[src/rtl/parity_pkg.sv]
// Shared definitions for the serial parity checker: FSM encoding and default widths.
package parity_pkg;

    localparam int DATA_W_DEF = 4;
    localparam int CNT_W_DEF  = 8;

    typedef enum logic [1:0] {
        IDLE   = 2'd0,
        DATA   = 2'd1,
        PARITY = 2'd2,
        DONE   = 2'd3
    } state_e;

endpackage

[src/rtl/parity_sat_counter.sv]
// Saturating up-counter for errored frames; a clear takes precedence over an increment.
module parity_sat_counter
    import parity_pkg::*;
#(
    parameter int CNT_W = CNT_W_DEF
) (
    input  logic             clk,
    input  logic             rst,
    input  logic             inc,
    input  logic             clr,
    output logic [CNT_W-1:0] cnt
);

    logic [CNT_W-1:0] cnt_q;
    logic [CNT_W-1:0] cnt_d;

    always_comb begin
        cnt_d = cnt_q;
        if (clr) begin
            cnt_d = '0;
        end else if (inc && (cnt_q != '1)) begin
            cnt_d = cnt_q + CNT_W'(1);
        end
    end

    always_ff @(posedge clk or posedge rst) begin
        if (rst) begin
            cnt_q <= '0;
        end else begin
            cnt_q <= cnt_d;
        end
    end

    assign cnt = cnt_q;

endmodule

[config.mk]
export PLATFORM = ihp-sg13g2
export DESIGN_NAME = parity_sat_counter
export DESIGN_NICKNAME = d
export VERILOG_FILES = /design/src/rtl/parity_pkg.sv /design/src/rtl/parity_sat_counter.sv
export SDC_FILE = /design/constraint.sdc
export NUM_CORES = 1
export LEC_CHECK = 0
export BUFFER_PORTS_ARGS = -buffer_cell sg13g2_buf_2
export CAP_MARGIN = 15
export CORE_AREA = 20 20 83 86
export CTS_CLUSTER_DIAMETER = 40
export DETAILED_ROUTE_END_ITERATION = 8
export DIE_AREA = 0 0 103 106
export PLACE_DENSITY = 0.45
export SYNTH_ARGS = -nofsm -noshare
export SYNTH_HDL_FRONTEND = slang
export SYNTH_SLANG_ARGS = --single-unit
[constraint.sdc]
create_clock -name clk -period 0.9 [get_ports clk]
set_input_delay 0.09 -clock clk [delete_from_list [all_inputs] [get_ports clk]]
set_output_delay 0.09 -clock clk [all_outputs]
set_load 0.005 [all_outputs]
Word-level counts from Yosys, hierarchy flattened
Index checks and enable logic that the tools add are counted.

word-level totals
  register bits = 8
  output and inout port bits = 8

cells by class
  add/sub/neg operators = 1
  eq/ne operators = 1
  multiplexer cells = 2
  reduce and logical (&&, ||, !) cells = 2

operator list
  kind                                                            number
  8-bit two-way mux                                               2
  8-bit by 1-bit adder with 8-bit output (second input constant)  1
  8-bit != test (second input constant)                           1
  2-bit nonzero test                                              1
  1-bit logical AND                                               1

Depth between registers and ports, before layout
Gate-level depths: netlist of the first run.

  depth in word-level cells = 4
  mapped depth = 3
  gate-level depth less buffers = 3

Worst setup path after synthesis of the first run
OpenSTA, ideal clock, no wires.

  path type = register -> register
  start point = register cnt_q[1] (netlist: cnt[1])
  end point = register cnt_q[5] (netlist: cnt[5])
  data arrival time = 0.634 ns
  data required time = 0.762 ns
  setup slack = 0.128 ns
  stages on the path, launching flop included = 4
  path buffers = 0
  path through = dfrbpq_1 and4_2 nand3_1 a221oi_1

on the way
  word-level cells in the longest chain between the ends = 3
  elaborated cells on any way between the ends = 6

ends and longest elaborated chain
  element                                                                         line                                                RTL
  from (decl)                                                                     parity_sat_counter.sv:14                            logic [CNT_W-1:0] cnt_q;
  from (signal assigned)                                                          parity_sat_counter.sv:30                            cnt_q <= cnt_d;
  8-bit by 1-bit adder with 8-bit output / 8-bit != test (equally long branches)  parity_sat_counter.sv:22, parity_sat_counter.sv:21
  8-bit two-way mux / 1-bit logical AND (equally long branches)                   parity_sat_counter.sv:21                            end else if (inc && (cnt_q != '1)) begin
  8-bit two-way mux / 2-bit nonzero test (equally long branches)                  n/a

Parallel ways exist; a longest one is shown, timed or not. The select of a mux whose other input is x is not followed.
A chain may end at the register's enable or synchronous reset.

Final worst setup path of the first run
  start point = register cnt_q[2] (netlist: cnt[2])
  end point = register cnt_q[4] (netlist: cnt[4])

Same word-level chain as after synthesis.

==> metrics.txt, run 1 <==
status finished, final reports clean; Post-DP Area 851.0 um^2; CP Capture Type register; Clk Latency, worst-skew pair 0.15 ns; Metal3 Use GR 3.423%; Die Wd 103 um; Pwr Density 730.9 nW/um^2; reg-to-reg setup timing slack 0.04 ns; Metal4 Use GR 0%; ranking of synthesized cells by area dfrbpq_1 (54%), a21oi_1 (7.5%), nor3_1 (7.5%); CTS buffer count 3; distinct cell type count after synthesis 15; clock sinks 8; gr usage total 1.955%; die height 106 um; num rows 16; worst reg2reg path depth 3; max reg flops 8; Final min period 0.8601 ns; Final Wtd Congestion 0.4755; ratio of cells with drive above 1 in the final layout 27.42%; post-detailed-route count of antenna-violating nets 0; multiplexer share of the synthesized area 0%; WS Path Type reg -> reg; max-fanout violation count 0; final instance area 909.0 um^2; Yosys top cell by area dfrbpq_1; Seq/Total Area, Yosys 54.27%; first-pass GRT wire length 2.232 mm; GR Util Metal2 4.552%; Critical Path RT 0.93 ns; WL final 1.477 mm; Clock transition at path regs 0.05 ns; pre-CTS WS 0.07934 ns; H-tree depth 1; post-synth top area share 54.27%; clock buffer depth 2; commonest non-fill, non-tap cell in the layout buf_2; busiest grt layer Metal2; main combinational cell family by area after synthesis simple AND/OR/NAND/NOR gates; area delta synth->final 25.88%; n_diodes 0; total number of vias 359; average routed wire per standard cell 23.82 um; Syn Area/Cell 16.79 um^2; XOR/XNOR Fraction of Synth Area 2.010%; die footprint 10920 um^2; Initial DRC Count 22; NumNets Final 68; Initial Utilization 19.13%; initial antenna violation count 0; max_cap viols 0; Residual DRC 0; CP startpoint kind register; Hold Fails Final Rpt 0; drt pass-1 iters 3; fin. max-slew vios 0; final worst path period share 95.57%; Compound-Gate Fraction of Synth Area 9.548%; Worst-Margin Slew 0.2280 ns; Synth Instances 43; vias per cell 5.790; largest net degree at the start of global routing 9; # Taps 0; hold path start clr; Pleak 0.1801 uW; root buffer cell buf_2; Syn Nets 47; min-delay worst type in -> reg; HPWL after DPL 1.169 mm; core area 3774 um^2; Hold EP cnt[7]; # IOs 12; Reg-to-Reg End cnt[4]; Peak Freq 1.163 GHz; CTS Hold Bufs 0; Max Fanout on Critical Path 5; setup slack after layout 0.03986 ns; Crit Reg-Reg Startpoint cnt[2]; Worst Skew 0.002157 ns; flop and latch count out of synthesis 8; slew margin rel. 90.91%; TritonCTS clock tree built; Final setup viols 0; yosys warns 1; most frequent cells in the layout buf_2 (14), dfrbpq_1 (8), a21oi_1 (6), inv_1 (5), nor3_1 (5); PortBufs 11; WHS Path Cells 2; Netlist Area Pre-Place 722.1 um^2; simple-gate share of the synthesized area 30.40%; vias in the first global route 380; total gr overflow 0; Max VDD drop 2.801 mV; worst path arrival time 0.89 ns
## report_power, final
part,switching (uW),total (uW),internal [uW]
clock network,74.4,140,65.9
logic,19.3,33.0,13.7
registers,3.39,491,488
## worst max-delay path by stage
stage	from	slack, ns	depth (start not counted)	end
final	cnt[2]	0.04	3	cnt[4]
after global routing	cnt[2]	-0.006	3	cnt[4]
after CTS	cnt[2]	0.06	3	cnt[5]
after detailed placement	cnt[2]	0.08	3	cnt[5]
after global placement	cnt[1]	0.09	4	cnt[0]
after floorplan	cnt[1]	0.13	3	cnt[5]
## metal layers
layer | vias to the layer above | wire (um)
Metal3 | 0 | 647
Metal2 | 156 | 830
Metal1 | 203 | -
Metal5 | - | 0
Metal4 | 0 | 0
## final cells by class
class | instances | area, um^2
Fill cell | 270 | 2865
Sequential cell | 8 | 391.9
Multi-Input combinational cell | 30 | 310.3
Timing Repair Buffer | 16 | 152.4
Clock buffer | 3 | 27.22
Inverter | 5 | 27.22
## cells by family (layout without fill, tap and decap cells)
group | Yosys count | count (layout)
AO/OA/AOI/OAI | 7 | 7
flip-flops | 8 | 8
AND/OR/NAND/NOR | 22 | 22
buffers and inverters | 5 | 24
XOR/XNOR | 1 | 1
## synth_stat cells
| cell type | number |
|---|---|
| and3_1 | 2 |
| nor3_1 | 6 |
| xor2_1 | 1 |
| and4_1 | 2 |
| nor2_1 | 3 |
| and4_2 | 1 |
| nor2b_1 | 1 |
| nand3_1 | 3 |
| a221oi_1 | 1 |
| a21oi_1 | 6 |
| nand2_1 | 2 |
| nor4_1 | 1 |
| nand4_1 | 1 |
| dfrbpq_1 | 8 |
| inv_1 | 5 |
## timing repair
item,in CTS,in global routing
endpoints found under the setup margin,0,1
setup buffers,0,1
gates resized for setup,0,1
## worst max-delay path, stage by stage, from the launching register on
cell	delay, ns
dfrbpq_1	0.22
nand4_1	0.21
nor4_1	0.23
nor3_1	0.08
## per-stage QoR
stage          cells  power, uW   TNS (ns)  hold slack (ns)  utilization (%)
2_1_floorplan     43      510.5          0           0.1427                -
3_3_place_gp      58      532.0          0           0.2820            22.55
3_5_place_dp      58      531.9          0           0.2812            22.55
4_1_cts           61      670.7          0           0.1137            23.27
5_1_grt           62      686.5  -0.005768           0.1147            24.09
6_report          62      664.4          0           0.1143            24.09
(Power assumes the default switching activity.)
==> inputs of run 2 (changes only) <==
CORE_AREA = 22 22 85 88   (was 20 20 83 86)
DIE_AREA = 0 0 107 110   (was 0 0 103 106)
==> run 2 against run 1 <==
Effect of this change:
- die area increased by 7.8%
- largest cell class unchanged
- critical path depth is the same
- cell count is 3.2% lower
- combinational power is 13% lower
- clock skew shrank 0.00071 ns
- critical endpoint is now cnt[5]
- sequential power about the same
==> metrics.txt, run 2 (synthesis results as in run 1) <==
worst path arrival time 0.86 ns; sw power 93.21 uW; Worst-Margin Slew 0.2221 ns; TNS Setup 0 ns; Final min period 0.8371 ns; first-pass GRT wire length 2.340 mm; Final setup viols 0; max reg flops 8; Final Wtd Congestion 0.5016; H-tree depth 1; WS Path Type reg -> reg; hold path start clr; # Taps 0; HPWL after DPL 1.194 mm; min-delay worst type in -> reg; clock buffer depth 2; Max VDD drop 2.929 mV; Max Fanout on Critical Path 5; Metal3 wire length 815 um; num rows 17; fill count 297; average routed wire per standard cell 25.38 um; die height 110 um; largest net degree at the start of global routing 9; Residual DRC 0; Setup Buffers After CTS 0; Hold Fails Final Rpt 0; total gr overflow 0; initial antenna violation count 0; Gate power share 4.3%; post-detailed-route count of antenna-violating nets 0; Hold WS 0.1230 ns; Peak Freq 1.195 GHz; post-cts gate resize count 0; cell internal pwr 566.2 uW; final worst path period share 93.02%; Clk Latency, worst-skew pair 0.15 ns; drt pass-1 iters 3; NumNets Final 66; Pwr Density 757.4 nW/um^2; vias per cell 6.017; Crit Reg-Reg Startpoint cnt[2]; wl on Metal2 703 um; total number of vias 361; ratio of cells with drive above 1 in the final layout 25.00%; status finished, final reports clean; CTS Hold Bufs 0; Critical Path RT 0.92 ns; sequential share of power 74.8%; area delta synth->final 20.60%; Pleak 0.1989 uW; max_cap viols 0; Initial DRC Count 35; WL final 1.523 mm; die footprint 11770 um^2; routed wl Metal4 5 um; max-fanout violation count 0; Initial Utilization 17.87%; clock power share 20.8%; Clock transition at path regs 0.05 ns; Die Wd 107 um; vias in the first global route 391; slew margin rel. 91.14%; CP startpoint kind register; RSZ-0062 raised after global routing false; clock sinks 8; TritonCTS clock tree built; commonest non-fill, non-tap cell in the layout buf_2; CP Capture Type register; Sw Share 14.13%; worst setup path startpoint cnt[2]; PortBufs 11; highest metal used Metal4; # IOs 12; Worst Skew 0.001446 ns; most frequent cells in the layout buf_2 (14), dfrbpq_1 (8), a21oi_1 (6), nor3_1 (6), inv_1 (5); core area 4041 um^2; n_diodes 0; CTS buffer count 3; gr usage total 1.977%; fin. max-slew vios 0; Tot Pwr 659.6 uW; root buffer cell buf_2
run 2: changes by cell type in the layout (fill, tap and decap cells not counted), sizes merged:
cell,previous run,this run
buf,19,17
run 2: path summary, 6_finish.rpt:
check | endpoint | slack (ns) | depth (start not counted)
min in group asynchronous | cnt[6] | 0.33 | 2
min reg2reg | cnt[7] | 0.33 | 2
min | cnt[1] | 0.12 | 2
max reg2reg | cnt[5] | 0.06 | 3
max | cnt[5] | 0.06 | 3
max in group asynchronous | cnt[7] | 0.55 | 2
run 2: power groups by stage:
stage	clock network (uW)	registers (uW)	logic, uW
floorplan	0	500	10.6
global placement	0	500	30.0
detailed placement	0	500	29.6
CTS	147	493	29.7
global route	162	493	32.2
finish	137	494	28.7
run 2: layer usage:
| metal | vias to the layer above | track usage, % |
|---|---|---|
| Metal3 | 2 | 4.108 |
| Metal2 | 162 | 3.717 |
| Metal5 | - | 0 |
| Metal4 | 0 | 0 |
| Metal1 | 197 | - |
run 2: critical path: stages (launching register included):
cell	delay, ns
dfrbpq_1	0.23
nand4_1	0.20
nor3_1	0.18
a221oi_1	0.11
run 2: per-stage QoR:
step	setup slack, ns	instances	instance area (um^2)	util, %
after floorplan	0.1281	43	722.1	-
after global placement	0.08895	57	843.7	20.88
after detailed placement	0.08090	57	843.7	20.88
after CTS	0.06212	60	870.9	21.55
after global routing	0.0006415	60	870.9	21.55
final	0.06286	60	870.9	21.55
run 2: final cells by class:
class	instances	area (um^2)	share of cell area, %
Clock buffer	3	27.22	3.125
Inverter	5	27.22	3.125
Multi-Input combinational cell	30	303.0	34.79
Sequential cell	8	391.9	45.00
Timing Repair Buffer	14	121.6	13.96
